### config.mk
export PLATFORM = asap7
export DESIGN_NAME = compressor_3_to_1_pipe_flat
export DESIGN_NICKNAME = d
export VERILOG_FILES = /design/src/rtl/compressor_3_to_1_pipe_pkg.sv /design/src/rtl/compressor_3_to_1_pipe_if.sv /design/src/rtl/compressor_3_to_1_pipe_slice.sv /design/src/rtl/compressor_3_to_1_pipe.sv /design/src/flat_wrapper.sv
export SDC_FILE = /design/constraint.sdc
export NUM_CORES = 1
export LEC_CHECK = 0
export BUFFER_PORTS_ARGS = -buffer_cell BUFx4_ASAP7_75t_R
export CAP_MARGIN = 20
export CORE_MARGIN = 1
export CORE_UTILIZATION = 60
export CORNER = WC
export CTS_CLUSTER_DIAMETER = 50
export DETAILED_ROUTE_END_ITERATION = 8
export PLACE_DENSITY = 0.91
export SETUP_SLACK_MARGIN = 30.0
export SYNTH_ARGS = -nofsm -noshare
export SYNTH_HDL_FRONTEND = slang
export SYNTH_SLANG_ARGS = --single-unit
### constraint.sdc
# times in ps, capacitances in fF
create_clock -name clk -period 797 [get_ports clk]
set_input_delay 119.55 -clock clk [delete_from_list [all_inputs] [get_ports clk]]
set_output_delay 119.55 -clock clk [all_outputs]
set_load 5 [all_outputs]
### src/rtl/compressor_3_to_1_pipe_pkg.sv
// Shared constants, carry bundle and stage-geometry helpers for the
// pipelined 3-operand compressor.
package compressor_pkg;

  localparam int SLICE_W = 8;

  // The two carries a slice hands to its upper neighbour.
  typedef struct packed {
    logic c3to2;
    logic cadd;
  } slice_carry_t;

  function automatic int num_stages(input int num_slices, input int stage_slices);
    return (num_slices + stage_slices - 1) / stage_slices;
  endfunction

  function automatic int stage_of(input int slice, input int stage_slices);
    return slice / stage_slices;
  endfunction

endpackage

### src/rtl/compressor_3_to_1_pipe_if.sv
// Operand/result bundle for compressor_3_to_1_pipe.
interface compressor_3_to_1_pipe_if #(
  parameter int WIDTH = 32
);
  // Handshake: no backpressure. On every rising edge with en=1 the operands
  // are consumed and in_valid marks them as a real request; out_valid marks
  // o/co as a real result. With en=0 both sides hold and inputs are ignored.
  logic             en;
  logic             in_valid;
  logic [WIDTH-1:0] a;
  logic [WIDTH-1:0] b;
  logic [WIDTH-1:0] c;
  logic             c3to2_in;
  logic             ci;
  logic             out_valid;
  logic [WIDTH-1:0] o;
  logic [1:0]       co;

  modport master (
    output en, in_valid, a, b, c, c3to2_in, ci,
    input  out_valid, o, co
  );

  modport slave (
    input  en, in_valid, a, b, c, c3to2_in, ci,
    output out_valid, o, co
  );
endinterface

### src/rtl/compressor_3_to_1_pipe_slice.sv
// One 8-bit 3:1 compressor slice: 3:2 carry-save stage followed by a
// carry-propagate add. Purely combinational.
module compressor_3_to_1_slice
  import compressor_pkg::*;
(
  input  logic [SLICE_W-1:0] a,
  input  logic [SLICE_W-1:0] b,
  input  logic [SLICE_W-1:0] c,
  input  logic               c3to2_in,
  input  logic               ci,
  output logic [SLICE_W-1:0] o,
  output logic               c3to2_out,
  output logic               co
);

  logic [SLICE_W-1:0] s;
  logic [SLICE_W-1:0] t;

  assign s = a ^ b ^ c;
  assign t = (a & b) | (a & c) | (b & c);

  // t is weighted x2: its top bit leaves the slice, the rest shift up.
  assign {co, o} = {1'b0, s}
                 + {1'b0, t[SLICE_W-2:0], c3to2_in}
                 + {{SLICE_W{1'b0}}, ci};
  assign c3to2_out = t[SLICE_W-1];

endmodule

### src/rtl/compressor_3_to_1_pipe.sv
// Pipelined WIDTH-bit a+b+c+c3to2_in+ci built from chained 8-bit slices, with
// carry registers between stages and operand skew / sum deskew registers.
module compressor_3_to_1_pipe
  import compressor_pkg::*;
#(
  parameter int NUM_SLICES   = 4,
  parameter int STAGE_SLICES = 1
) (
  input  logic                     clk,
  input  logic                     reset,
  compressor_3_to_1_pipe_if.slave  bus
);

  localparam int WIDTH      = NUM_SLICES * SLICE_W;
  localparam int NUM_STAGES = num_stages(NUM_SLICES, STAGE_SLICES);

  logic [WIDTH-1:0]      o_w;
  logic [1:0]            co_q;
  logic [NUM_STAGES-1:0] vld_q;
  logic [NUM_STAGES-1:0] vld_d;

  for (genvar k = 0; k < NUM_SLICES; k++) begin : g_slice
    localparam int STG = stage_of(k, STAGE_SLICES);
    localparam int DSK = NUM_STAGES - STG;

    logic [SLICE_W-1:0] a_s, b_s, c_s;
    logic [SLICE_W-1:0] sum;
    slice_carry_t       cin;
    slice_carry_t       cout;
    logic [SLICE_W-1:0] dsk_q [DSK];

    if (STG == 0) begin : g_noskew
      assign a_s = bus.a[k*SLICE_W +: SLICE_W];
      assign b_s = bus.b[k*SLICE_W +: SLICE_W];
      assign c_s = bus.c[k*SLICE_W +: SLICE_W];
    end else begin : g_skew
      logic [3*SLICE_W-1:0] skew_q [STG];
      always_ff @(posedge clk) begin
        if (reset) begin
          for (int i = 0; i < STG; i++) skew_q[i] <= '0;
        end else if (bus.en) begin
          skew_q[0] <= {bus.a[k*SLICE_W +: SLICE_W], bus.b[k*SLICE_W +: SLICE_W],
                        bus.c[k*SLICE_W +: SLICE_W]};
          for (int i = 1; i < STG; i++) skew_q[i] <= skew_q[i-1];
        end
      end
      assign {a_s, b_s, c_s} = skew_q[STG-1];
    end

    // First slice of every later stage takes its carries from a register.
    if (k == 0) begin : g_cin_port
      assign cin = {bus.c3to2_in, bus.ci};
    end else if ((k % STAGE_SLICES) == 0) begin : g_cin_reg
      slice_carry_t carry_q;
      always_ff @(posedge clk) begin
        if (reset)       carry_q <= '0;
        else if (bus.en) carry_q <= g_slice[k-1].cout;
      end
      assign cin = carry_q;
    end else begin : g_cin_comb
      assign cin = g_slice[k-1].cout;
    end

    compressor_3_to_1_slice u_slice (
      .a         (a_s),
      .b         (b_s),
      .c         (c_s),
      .c3to2_in  (cin.c3to2),
      .ci        (cin.cadd),
      .o         (sum),
      .c3to2_out (cout.c3to2),
      .co        (cout.cadd)
    );

    // Last deskew entry doubles as this slice's share of the output register.
    always_ff @(posedge clk) begin
      if (reset) begin
        for (int i = 0; i < DSK; i++) dsk_q[i] <= '0;
      end else if (bus.en) begin
        dsk_q[0] <= sum;
        for (int i = 1; i < DSK; i++) dsk_q[i] <= dsk_q[i-1];
      end
    end
    assign o_w[k*SLICE_W +: SLICE_W] = dsk_q[DSK-1];
  end

  always_comb begin
    vld_d    = vld_q << 1;
    vld_d[0] = bus.in_valid;
  end

  always_ff @(posedge clk) begin
    if (reset) begin
      vld_q <= '0;
      co_q  <= '0;
    end else if (bus.en) begin
      vld_q <= vld_d;
      co_q  <= {1'b0, g_slice[NUM_SLICES-1].cout.c3to2}
             + {1'b0, g_slice[NUM_SLICES-1].cout.cadd};
    end
  end

  assign bus.o         = o_w;
  assign bus.co        = co_q;
  assign bus.out_valid = vld_q[NUM_STAGES-1];

endmodule

### src/flat_wrapper.sv
// flat-port wrapper written by rule: the top's interface ports become plain ports
module compressor_3_to_1_pipe_flat import compressor_pkg::*;
#(
  parameter int NUM_SLICES   = 4,
  parameter int STAGE_SLICES = 1
)
  (clk, reset, bus_en, bus_in_valid, bus_a, bus_b, bus_c, bus_c3to2_in, bus_ci, bus_out_valid, bus_o, bus_co);
  compressor_3_to_1_pipe_if #(.WIDTH((32))) bus_i ();
  input  logic clk;
  input  logic reset;
  input wire logic [$bits(bus_i.en)-1:0] bus_en;
  input wire logic [$bits(bus_i.in_valid)-1:0] bus_in_valid;
  input wire logic [$bits(bus_i.a)-1:0] bus_a;
  input wire logic [$bits(bus_i.b)-1:0] bus_b;
  input wire logic [$bits(bus_i.c)-1:0] bus_c;
  input wire logic [$bits(bus_i.c3to2_in)-1:0] bus_c3to2_in;
  input wire logic [$bits(bus_i.ci)-1:0] bus_ci;
  output wire logic [$bits(bus_i.out_valid)-1:0] bus_out_valid;
  output wire logic [$bits(bus_i.o)-1:0] bus_o;
  output wire logic [$bits(bus_i.co)-1:0] bus_co;
  assign bus_i.en = bus_en;
  assign bus_i.in_valid = bus_in_valid;
  assign bus_i.a = bus_a;
  assign bus_i.b = bus_b;
  assign bus_i.c = bus_c;
  assign bus_i.c3to2_in = bus_c3to2_in;
  assign bus_i.ci = bus_ci;
  assign bus_out_valid = bus_i.out_valid;
  assign bus_o = bus_i.o;
  assign bus_co = bus_i.co;
  compressor_3_to_1_pipe #(.NUM_SLICES(NUM_SLICES), .STAGE_SLICES(STAGE_SLICES)) u_core (.clk(clk), .reset(reset), .bus(bus_i));
endmodule
; Yosys cells after proc, flatten, opt, wreduce, memory -nomap -nowiden
; Memories as Yosys holds them, arrays and structs flattened.
; Cells that the tools add are included.
[classes]
bitwise = 42
reduce_logical = 2
n_addsub = 9
mux = 23
[op_table]
columns = operator, n
row1 = $mux 24, 6
row2 = $and 8x8->8, 12
row3 = $mux 8, 10
row4 = $or 8x8->8, 8
row5 = $xor 8x8->8, 8
row6 = $add 8x8->9, 4
row7 = $add 9x1->9, 4
row8 = $reduce_or 24->1, 1
row9 = $or 1x1->1, 14
row10 = $reduce_or 8->1, 1
row11 = $mux 1, 7
row12 = $add 1x1->2, 1
[totals]
mem_count = 7
out_inout_bits = 35
register_bits = 12
inputBits = 102
mem_bits_rw = 224
[memory_table]
columns = name, words, word_bits, read_ports, rd_clocked_by_memory_dff, write_ports, line
row1 = u_core.g_slice[3].g_skew.skew_q, 3, 24, 3, 0, 3, compressor_3_to_1_pipe.sv:37  ; logic [3*SLICE_W-1:0] skew_q [STG];
row2 = u_core.g_slice[2].g_skew.skew_q, 2, 24, 2, 0, 2, compressor_3_to_1_pipe.sv:37
row3 = u_core.g_slice[0].dsk_q, 4, 8, 4, 0, 4, compressor_3_to_1_pipe.sv:30  ; logic [SLICE_W-1:0] dsk_q [DSK];
row4 = u_core.g_slice[1].dsk_q, 3, 8, 3, 0, 3, compressor_3_to_1_pipe.sv:30
row5 = u_core.g_slice[1].g_skew.skew_q, 1, 24, 1, 0, 1, compressor_3_to_1_pipe.sv:37
row6 = u_core.g_slice[2].dsk_q, 2, 8, 2, 0, 2, compressor_3_to_1_pipe.sv:30
row7 = 1 more memories, n/a, n/a, n/a, n/a, n/a, n/a

; Longest topological paths before layout
; Gate-level depths: netlist of the first run.
[logic_depth]
ltp_word = 6
ltp_mapped = 11
ltp_nobuf = 11

; Modules after synthesis
; Synthesis of the first run repeated with hierarchy kept, for this count alone.
[unflattened]
hier_cells = 1444
hier_area_um2 = 180.865
[by_module_without_submodules]
columns = module, instances, seq_area_each_um2, cells_each, area_per_inst_um2
row1 = compressor_3_to_1_pipe, 1, 68.818, 1194, 150.947
row2 = compressor_3_to_1_slice at u_core.g_slice[1].u_slice ..., 2, 0.000, 61, 7.407
row3 = compressor_3_to_1_slice at u_core.g_slice[0].u_slice, 1, 0.000, 67, 7.684
row4 = compressor_3_to_1_slice at u_core.g_slice[3].u_slice, 1, 0.000, 61, 7.421

; Least setup slack after synthesis of the first run
; OpenSTA, ideal clock, no wires.
[synth_path]
path_kind = input to register
start = in bus_b[0]
end = mem u_core.g_slice[0].dsk_q[0][7]
setup_slack_ps = 183.8
path_stages = 10
required_ps = 786.8
arrival_ps = 603.1
setup_time_ps = 10.2
path_cell_list = FAx1 FAx1 FAx1 INVx1 FAx1 MAJx2 AO21x1 OA211x2 OA211x2 AO221x1
[synth_lines]
columns = element, line
row1 = from (decl), flat_wrapper.sv:14  ; input wire logic [$bits(bus_i.b)-1:0] bus_b;
row2 = to (decl), compressor_3_to_1_pipe.sv:30

==> run metrics, run 1 <==
Final #Nets 1381; Die X-Extent 19.0 um; NetSw 177 uW; Data arrival, critical path 731 ps; Post-Route WL 2590 um; Static Leak 1960 nW; crit path max fanout 2; reg2reg end u_core.g_slice[2].dsk_q[0][7]; drt via density 7.09; P per Cell Area 3900 nW/um2; outcome completed; cts hold-fix bufs 0; worst min-delay path endpoint u_core.g_slice[1].g_skew.skew_q[0][0]; global-route wire length before repair 4320 um; PortBufs 136; clock power share 0.323; mapped cell area 174 um2; CTS H-Tree Depth 1; DR iter-0 viols 369; IO Pins 137; RSZ-0062 raised after global routing false; Flop pwr share 0.459; DP Wirelength 1820 um; YS warnings 1; most common cell after layout, fill and taps aside DFFHQNx1; CP Capture Type flop; VDD IR-drop max 0.00174 V; Seq cells post-synth 236; core footprint 284 um2; R2R depth 11; Combinational Power Share 0.218; drt pass-1 iters 4; num rows 62; WP data required 922 ps; vias after detailed routing 9790; period utilization 0.761; hold path start bus_c[8]; synthesized netlist net count 1518; fillers 1328; later-pin clock latency in the skew report 144 ps; Final Hold Vio Count 0; CTS Sinks 236; root buf cell BUFx4; GPL Wtd Cong 0.560; CTS Buf Count 28; sequential fraction of the synthesis area 0.396; Final Setup Violations 0; # diodes 0; Tightest Pin Transition 302 ps; detailed-route DRC error count 0; commonest cells after routing, fill and taps aside DFFHQNx1, NAND2x1, OA211x2, INVx1, BUFx4; total track usage 0.0872; Worst R2R Start u_core.g_slice[2].g_skew.skew_q[0][32]; die extent in y 19.0 um; post-synthesis cell type count 30; Slew Limit Fails 0; CTS resizes 0; Final min period 607 ps; die area 362 um2; syn avg cell area 0.127 um2; worst reg-to-reg setup slack 190 ps; Hold Path Stages 2; TNS Setup 0 ps; setup repair bufs after CTS 0; largest net degree at the start of global routing 105; switching fraction of total power 0.257; final cell count without fillers 1380; Area Growth Syn to Fin 1.68%; Max Cap Viol 0; top cell type's share of synthesized area 0.396; Achievable Freq 1650 MHz; share of cells above drive strength 1 0.400; Max clock buf depth 3; Startpoint Class flop; Setup CP Type reg2reg; vias in the first global route 9506; Synth Instances 1373; remaining global-route overflow 0; Slew HR 0.0548; Final ANT Viol Nets 0; HP Class in2reg; DP Cell Count 1330; Wirelength per Cell 1.88 um; CTS tree built; Initial Util 0.612; Clock Pin Slew Worst Setup and Hold Paths 24 ps; cell taking the most area after synthesis DFFHQNx1; Synth area leaders DFFHQNx1, OA211x2, BUFx2, NAND2x1, FAx1; clk_skew 12.3 ps; internal power 510 uW
## Yosys cell counts, drive strengths merged
| library cell | count |
|---|---|
| OA22 | 4 |
| AO22 | 4 |
| NOR3 | 2 |
| XNOR2 | 25 |
| XOR2 | 10 |
| AOI211 | 5 |
| INV | 177 |
| AO32 | 2 |
| OR2 | 4 |
| OA211 | 223 |
| OA21 | 7 |
| NAND2 | 228 |
| AOI22 | 2 |
| AOI21 | 5 |
| OAI21 | 4 |
| OA221 | 2 |
| AND4 | 3 |
| MAJ | 22 |
| DFFHQN | 236 |
| AND3 | 3 |
| NOR2 | 11 |
| FA | 43 |
| OAI22 | 6 |
| AND2 | 9 |
| AO221 | 6 |
| OR3 | 9 |
| AO21 | 10 |
| BUF | 311 |
## layout make-up
class                   count  area, um2  share of cell area
inverters                 177       7.87              0.0446
repair buffers            144       14.8              0.0838
multi-input cells         649       74.4               0.421
flip-flops and latches    236       68.8               0.389
clock inverters             1     0.0729            0.000413
well taps                 124       3.62              0.0205
clock buffers              49       7.14              0.0404
## how the worst max path moves through the flow
stage	startpoint	depth (start not counted)	endpoint
detailed placement	bus_c[0]	11	u_core.g_slice[0].dsk_q[0][7]
floorplan	bus_b[0]	10	u_core.g_slice[0].dsk_q[0][7]
global placement	bus_b[0]	11	u_core.g_slice[0].dsk_q[0][7]
finish	u_core.g_slice[2].g_skew.skew_q[0][32]	11	u_core.g_slice[2].dsk_q[0][7]
CTS	u_core.g_slice[3].g_skew.skew_q[0][64]	8	u_core.bus.co[0]
global route	u_core.g_slice[3].g_skew.skew_q[0][64]	8	u_core.bus.co[0]
## flip-flops by register name, indices dropped and copies added, names as in the netlist
name,flops
u_core.g_slice.cin,6
u_core.g_slice.g_skew.skew_q,144
u_core.bus.co,2
u_core.g_slice.dsk_q,80
u_core.vld_q,4
## worst max-delay path: stages, from the launching register on
cell and delay, ps:
DFFHQNx1 76, INVx1 31, FAx1 99, FAx1 62, FAx1 56, INVx1 33, FAx1 43, MAJx2 58
AOI21x1 21, AO21x1 37, AND4x1 47, OR3x1 25
## cells by family after synthesis
family          share of synthesized area
buf+inv                             0.176
compound gates                      0.192
simple gates                        0.137
flops                               0.396
fa+ha+maj                          0.0671
xor+xnor                           0.0323
## routing by layer
metal  track usage  routed length, um
M2           0.206                990
M5          0.0266                114
M4          0.0243                243
M7               0                  0
M6               0                  0
M3           0.170               1240
## through the flow
step / total power [mW] / setup slack [ps] / util / hold WS (ps) / cell area [um2]
after global placement: 0.473 / 122 / 0.597 / 78.7 / 169
after CTS: 0.692 / 185 / 0.623 / 28.9 / 177
after global routing: 0.711 / 168 / 0.623 / 20.8 / 177
after floorplan: 0.467 / 184 / - / 75.5 / 174
final: 0.690 / 190 / 0.623 / 34.9 / 177
after detailed placement: 0.475 / 115 / 0.597 / 79.3 / 169
## power by group through the flow
| stage | logic, mW | registers [mW] | clock network (mW) |
|---|---|---|---|
| 2_1_floorplan | 0.144 | 0.324 | 0 |
| 3_3_place_gp | 0.148 | 0.325 | 0 |
| 3_5_place_dp | 0.150 | 0.325 | 0 |
| 4_1_cts | 0.151 | 0.317 | 0.225 |
| 5_1_grt | 0.158 | 0.318 | 0.235 |
| 6_report | 0.150 | 0.317 | 0.223 |
(Power assumes the default switching activity.)
==> run 2: changes to the inputs <==
Settings changed: ABC_AREA set to 1, CORE_UTILIZATION 60 to 53, PLACE_DENSITY 0.91 to 0.86.
Clock period 797 ps to 529 ps, I/O delays scaled along.
==> run metrics, run 2 <==
Post-Route WL 2650 um (was 2590 um); CTS H-Tree Depth 1 (unchanged); Initial Util 0.537 (was 0.612); root buf cell BUFx4 (unchanged); largest net degree at the start of global routing 82 (was 105); outcome finished with violations (was completed); M2 Track Usage GR 0.206 (about the same); CTS Sinks 236 (unchanged); GPL Wtd Cong 0.548 (was 0.560); GR peak layer M2 (unchanged); Die X-Extent 18.6 um (was 19.0 um); clk_skew 12.2 ps (was 12.3 ps); vias after detailed routing 9301 (was 9790); crit path max fanout 3 (was 2); DP Cell Count 1209 (was 1330); Final #Nets 1423 (was 1381); syn avg cell area 0.145 um2 (was 0.127 um2); Final ANT Viol Nets 0 (unchanged); CTS Buf Count 28 (unchanged); DP Area 159 um2 (was 169 um2); global-route wire length before repair 4240 um (was 4320 um); RSZ-0062 raised after global routing true (was false); later-pin clock latency in the skew report 146 ps (was 144 ps); final hold slack 12.9 ps (was 34.9 ps); internal power 713 uW (was 510 uW); commonest cells after routing, fill and taps aside DFFHQNx1, INVx1, BUFx2, BUFx4, AO22x2 (was DFFHQNx1, NAND2x1, OA211x2, INVx1, BUFx4); cell with the most instances after synthesis INVx1 (was BUFx2); DP Wirelength 1660 um (was 1820 um); drt via density 6.55 (was 7.09); vias in the first global route 8947 (was 9506); WP data required 637 ps (was 922 ps); Startpoint Class flop (unchanged); Async S/R FF share, synth 0 (unchanged); Slew Limit Fails 0 (unchanged); detailed-route DRC error count 0 (unchanged); HP Class in2reg (unchanged); most common cell after layout, fill and taps aside DFFHQNx1 (unchanged); Hold Path Stages 4 (was 2); Slew HR 0.159 (was 0.0548); failing checks negative setup slack; P per Cell Area 5250 nW/um2 (was 3900 nW/um2); Main synth FF type DFFHQNx1 (unchanged); YS warnings 1 (unchanged); drt pass-1 iters 4 (unchanged); Tightest Pin Transition 269 ps (was 302 ps); Flop pwr share 0.484 (was 0.459); sequential fraction of the synthesis area 0.471 (was 0.396); switching fraction of total power 0.237 (was 0.257); cell taking the most area after synthesis DFFHQNx1 (unchanged); Setup CP Type reg2reg (unchanged); top cell type's share of synthesized area 0.471 (was 0.396); mapped cell area 146 um2 (was 174 um2); DR iter-0 viols 240 (was 369); clock power share 0.362 (was 0.323); Max clock buf depth 3 (unchanged); design area 178 um2 (was 177 um2); IO Pins 137 (unchanged); share of cells above drive strength 1 0.440 (was 0.400); R2R depth 10 (was 11); routing usage on M4 0.0248 (was 0.0243); fin worst setup slack -15.2 ps (was 190 ps); Wirelength per Cell 1.87 um (was 1.88 um); total track usage 0.0918 (was 0.0872); Seq cells post-synth 236 (unchanged); Clock Pin Slew Worst Setup and Hold Paths 24 ps (about the same); fillers 1176 (was 1328); Final Setup Violations 8 (was 0); num rows 61 (was 62); Synth area leaders DFFHQNx1, AO22x2, INVx1, FAx1, AO22x1 (was DFFHQNx1, OA211x2, BUFx2, NAND2x1, FAx1); CTS tree built (unchanged); period utilization 1.03 (was 0.761); Area Growth Syn to Fin 22.1% (was 1.68%); top cells by count, synth INVx1, DFFHQNx1, AO22x2 (was BUFx2, DFFHQNx1, NAND2x1); post-synthesis cell type count 30 (unchanged); Final Hold Vio Count 0 (unchanged); Final min period 544 ps (was 607 ps); core footprint 272 um2 (was 284 um2); NetSw 222 uW (was 177 uW); Static Leak 2190 nW (was 1960 nW); total power 937 uW (was 690 uW); post-layout util 0.655 (was 0.623); Biggest register u_core.g_slice.g_skew.skew_q (unchanged); PortBufs 136 (unchanged); Data arrival, critical path 652 ps (was 731 ps); # diodes 0 (unchanged); Achievable Freq 1840 MHz (was 1650 MHz); Max Cap Viol 0 (unchanged); VDD IR-drop max 0.00328 V (was 0.00174 V); max FFs per register 144 (unchanged); CP Capture Type flop (unchanged); grt M3 use 0.192 (was 0.170); remaining global-route overflow 0 (unchanged); Combinational Power Share 0.154 (was 0.218); die area 346 um2 (was 362 um2); die extent in y 18.6 um (was 19.0 um); final cell count without fillers 1419 (was 1380); synthesized netlist net count 1150 (was 1518); Synth Instances 1005 (was 1373)
==> run 2: changes by cell type in the layout (fill, tap and decap cells not counted), sizes merged, moves of 18 or more <==
cell,previous run,this run
XNOR2,25,7
INV,178,255
OAI21,4,33
BUF,193,359
NAND2,228,38
OAI22,6,46
AO22,4,177
OA211,223,0
==> run 2: timing repair <==
action / 4_1_cts / 5_1_grt
setup buffers: 9 / 3
hold endpoints to repair: 76 / 27
setup endpoints to repair: 17 / 21
pin swaps: 25 / 5
hold buffers: 122 / 27
gates resized for setup: 6 / 3
==> run 2: logic make-up after synthesis <==
kind of cell	Yosys count	share of synthesized area
flip-flops	236	0.471
AND/OR/NAND/NOR	88	0.0562
XOR/XNOR	23	0.0254
adder cells (fa/ha/maj)	49	0.0655
AO/OA/AOI/OAI	287	0.266
buffers and inverters	322	0.115
==> run 2: final cells by class <==
cell class                 count  area (um2)  share of cell area
sequential                   236        68.8               0.386
multi-input combinational    447        60.3               0.338
tap                          122        3.56              0.0199
inverter                     254        11.5              0.0645
clock buffer                  48        7.16              0.0401
clock inverter                 1      0.0729            0.000409
timing repair buffer         311        26.9               0.151
==> run 2: worst paths after layout <==
| path | slack (ps) | start | end |
|---|---|---|---|
| setup reg to reg | -15 | u_core.g_slice[2].g_skew.skew_q[0][32] | u_core.g_slice[2].dsk_q[0][5] |
| hold reg to reg | 71 | u_core.g_slice[2].dsk_q[0][4] | u_core.g_slice[2].dsk_q[0][12] |
| hold / removal | 13 | reset | u_core.g_slice[3].cin[0] |
| setup / recovery | -15 | u_core.g_slice[2].g_skew.skew_q[0][32] | u_core.g_slice[2].dsk_q[0][5] |
==> run 2: metrics by stage <==
| step | TNS, ps | worst slack (ps) |
|---|---|---|
| after global routing | -337 | -40.6 |
| after floorplan | 0 | 15.6 |
| after detailed placement | -82.5 | -22.2 |
| after global placement | -9.22 | -6.68 |
| after CTS | -79.5 | -17.1 |
| final | -67.9 | -15.2 |
==> run 2: metal layers <==
layer | routed length [um] | share of wire
M5 | 104 | 0.039
M7 | 0 | 0
M6 | 0 | 0
M3 | 1330 | 0.50
M4 | 237 | 0.089
M2 | 979 | 0.37
==> run 2: power by group through the flow <==
| stage | registers, mW | logic, mW | clock network (mW) |
|---|---|---|---|
| after floorplan | 0.466 | 0.102 | 0 |
| after global placement | 0.467 | 0.126 | 0 |
| after detailed placement | 0.468 | 0.128 | 0 |
| after CTS | 0.454 | 0.141 | 0.341 |
| after global routing | 0.454 | 0.152 | 0.356 |
| final | 0.454 | 0.144 | 0.339 |
==> run 2: worst max-delay path, stage by stage, from the launching register on <==
cell and delay (ps):
DFFHQNx1 85, INVx2 22, FAx1 87, FAx1 54
FAx1 47, INVx1 37, FAx1 50, OAI21x1 26
NAND2x1 29, XOR2x2 47, OAI22x1 21
==> run 3: changes to the inputs <==
Settings changed: ABC_AREA 1 to 0, CORE_UTILIZATION 53 to 54, PLACE_DENSITY 0.86 to 0.87.
==> run metrics, run 3 (same netlist as run 1, synthesis figures left out) <==
later-pin clock latency in the skew report 143 ps (was 146 ps); Area Growth Syn to Fin 7.02% (was 22.1%); Cell Chain, Critical Path INVx2 > FAx1 > FAx1 > FAx1 > INVx1 > FAx1 > MAJx2 > AOI21x1 > AO21x1 > AND4x1 > OR3x1 (was INVx2 > FAx1 > FAx1 > FAx1 > INVx1 > FAx1 > OAI21x1 > NAND2x1 > XOR2x2 > OAI22x1); DP Wirelength 1900 um (was 1660 um); total track usage 0.0843 (was 0.0918); drt pass-1 iters 4 (unchanged); worst min-delay path endpoint u_core.g_slice[2].dsk_q[0][6] (was u_core.g_slice[3].cin[0]); reg2reg end u_core.g_slice[2].dsk_q[0][7] (was u_core.g_slice[2].dsk_q[0][5]); HP Class in2reg (unchanged); CP most frequent cell FAx1 (unchanged); Static Leak 2100 nW (was 2190 nW); TNS Setup -398 ps (was -67.9 ps); Final Setup Violations 13 (was 8); core footprint 319 um2 (was 272 um2); PortBufs 136 (unchanged); failing checks negative setup slack (unchanged); DR iter-0 viols 317 (was 240); VDD IR-drop max 0.00190 V (was 0.00328 V); total power 1.05 mW (was 937 uW); Achievable Freq 1700 MHz (was 1840 MHz); Final ANT Viol Nets 0 (unchanged); P per Cell Area 5660 nW/um2 (was 5250 nW/um2); vias in the first global route 9894 (was 8947); Die X-Extent 19.9 um (was 18.6 um); remaining global-route overflow 0 (unchanged); R2R depth 11 (was 10); CTS tree built (unchanged); Post-Route WL 2750 um (was 2650 um); Slew Limit Fails 0 (unchanged); GR peak layer M2 (unchanged); GPL Wtd Cong 0.551 (was 0.548); Largest stage delay, worst path 87 ps (about the same); CTS H-Tree Depth 1 (unchanged); design area 186 um2 (was 178 um2); largest net degree at the start of global routing 119 (was 82); Slew HR 0.0970 (was 0.159); routing usage on M4 0.0235 (was 0.0248); die extent in y 19.9 um (was 18.6 um); grt M3 use 0.170 (was 0.192); clk_skew 10.3 ps (was 12.2 ps); drt via density 6.83 (was 6.55); global-route wire length before repair 4510 um (was 4240 um); share of cells above drive strength 1 0.457 (was 0.440); # diodes 0 (unchanged); Hold Path Stages 3 (was 4); Setup CP Type reg2reg (unchanged); Clock Pin Slew Worst Setup and Hold Paths 23 ps (was 24 ps); die area 398 um2 (was 346 um2); Final min period 587 ps (was 544 ps); Biggest register u_core.g_slice.g_skew.skew_q (unchanged); Startpoint Class flop (unchanged); period utilization 1.11 (was 1.03); Tightest Pin Transition 289 ps (was 269 ps); IO Pins 137 (unchanged); worst reg-to-reg setup slack -58 ps (was -15 ps); fin worst setup slack -57.7 ps (was -15.2 ps); Max clock buf depth 3 (unchanged); crit path max fanout 2 (was 3); M2 Track Usage GR 0.197 (was 0.206); num rows 66 (was 61); CP bufs+invs 2 (unchanged); instance count on the critical path 11 (was 10); CTS Buf Count 29 (was 28); most common cell after layout, fill and taps aside DFFHQNx1 (unchanged); outcome finished with violations (unchanged); Final Hold Vio Count 0 (unchanged); Data arrival, critical path 709 ps (was 652 ps); detailed-route DRC error count 0 (unchanged); Final #Nets 1500 (was 1423); CTS Sinks 236 (unchanged); Max Cap Viol 0 (unchanged); Initial Util 0.546 (was 0.537); RSZ-0062 raised after global routing true (unchanged); CP max-delay cell FAx1 (unchanged); DP Area 172 um2 (was 159 um2); max FFs per register 144 (unchanged); Crit path max-delay family adder cells (unchanged); Worst R2R Start u_core.g_slice[2].g_skew.skew_q[0][24] (was u_core.g_slice[2].g_skew.skew_q[0][32]); hold path start bus_en (was reset); commonest cells after routing, fill and taps aside DFFHQNx1, NAND2x1, OA211x2, INVx1, BUFx4 (was DFFHQNx1, INVx1, BUFx2, BUFx4, AO22x2); root buf cell BUFx4 (unchanged); CP Capture Type flop (unchanged); WP data required 651 ps (was 637 ps); vias after detailed routing 10283 (was 9301); Wirelength per Cell 1.83 um (was 1.87 um)
[run 3: changes by cell type in the layout (fill, tap and decap cells not counted), moves of 48 or more]
cell,previous run,this run
AO22x2,125,0
NAND2x1,37,228
BUFx2,171,114
OA211x2,0,223
AO22x1,52,4
INVx1,231,167
[run 3: cell type report]
class / instances / area [um2]
Clock buffer: 48 / 7.03
Fill cell: 1443 / 133
Inverter: 177 / 7.98
Multi-Input combinational cell: 649 / 74.4
Sequential cell: 236 / 68.8
Tap cell: 132 / 3.85
Clock inverter: 1 / 0.0729
Timing Repair Buffer: 262 / 23.9
[run 3: metal layers]
layer | up-vias | wire length (um)
M5 | 0 | 115
M4 | 106 | 213
M7 | - | 0
M1 | 4112 | -
M3 | 447 | 1340
M6 | 0 | 0
M2 | 5618 | 1090
[run 3: worst max-delay path by stage]
stage,from,endpoint,slack (ps)
3_3_place_gp,bus_c[0],u_core.g_slice[0].dsk_q[0][7],-95
5_1_grt,u_core.g_slice[2].g_skew.skew_q[0][32],u_core.g_slice[2].dsk_q[0][7],-80
6_report,u_core.g_slice[2].g_skew.skew_q[0][24],u_core.g_slice[2].dsk_q[0][7],-58
2_1_floorplan,bus_b[0],u_core.g_slice[0].dsk_q[0][7],-39
3_5_place_dp,bus_c[0],u_core.g_slice[0].dsk_q[0][7],-103
4_1_cts,u_core.g_slice[2].g_skew.skew_q[0][24],u_core.g_slice[2].dsk_q[0][7],-59
[run 3: stage by stage]
stage	worst slack (ps)	hold slack, ps	util	instances
final	-57.7	20.9	0.584	1505
after global routing	-80.3	7.19	0.584	1505
after global placement	-95.2	78.1	0.541	1369
after CTS	-58.9	8.23	0.582	1500
after floorplan	-38.7	75.5	-	1373
after detailed placement	-103	78.9	0.541	1369
[run 3: worst min-delay path: stages]
cell and delay, ps:
BUFx2 21, BUFx10 45, AOI21x1 25
[run 3: what timing repair did]
item	CTS	global route
gates cloned	0	0
pin swaps	20	20
hold buffers	75	0
hold endpoints to repair	75	0
endpoints found under the setup margin	18	23
setup buffers	7	5
gates resized for setup	7	6
[run 3: power by group]
group	internal, mW	switching, mW	total (mW)
registers	0.456	0.0204	0.477
clock network	0.192	0.141	0.333
logic	0.131	0.111	0.243
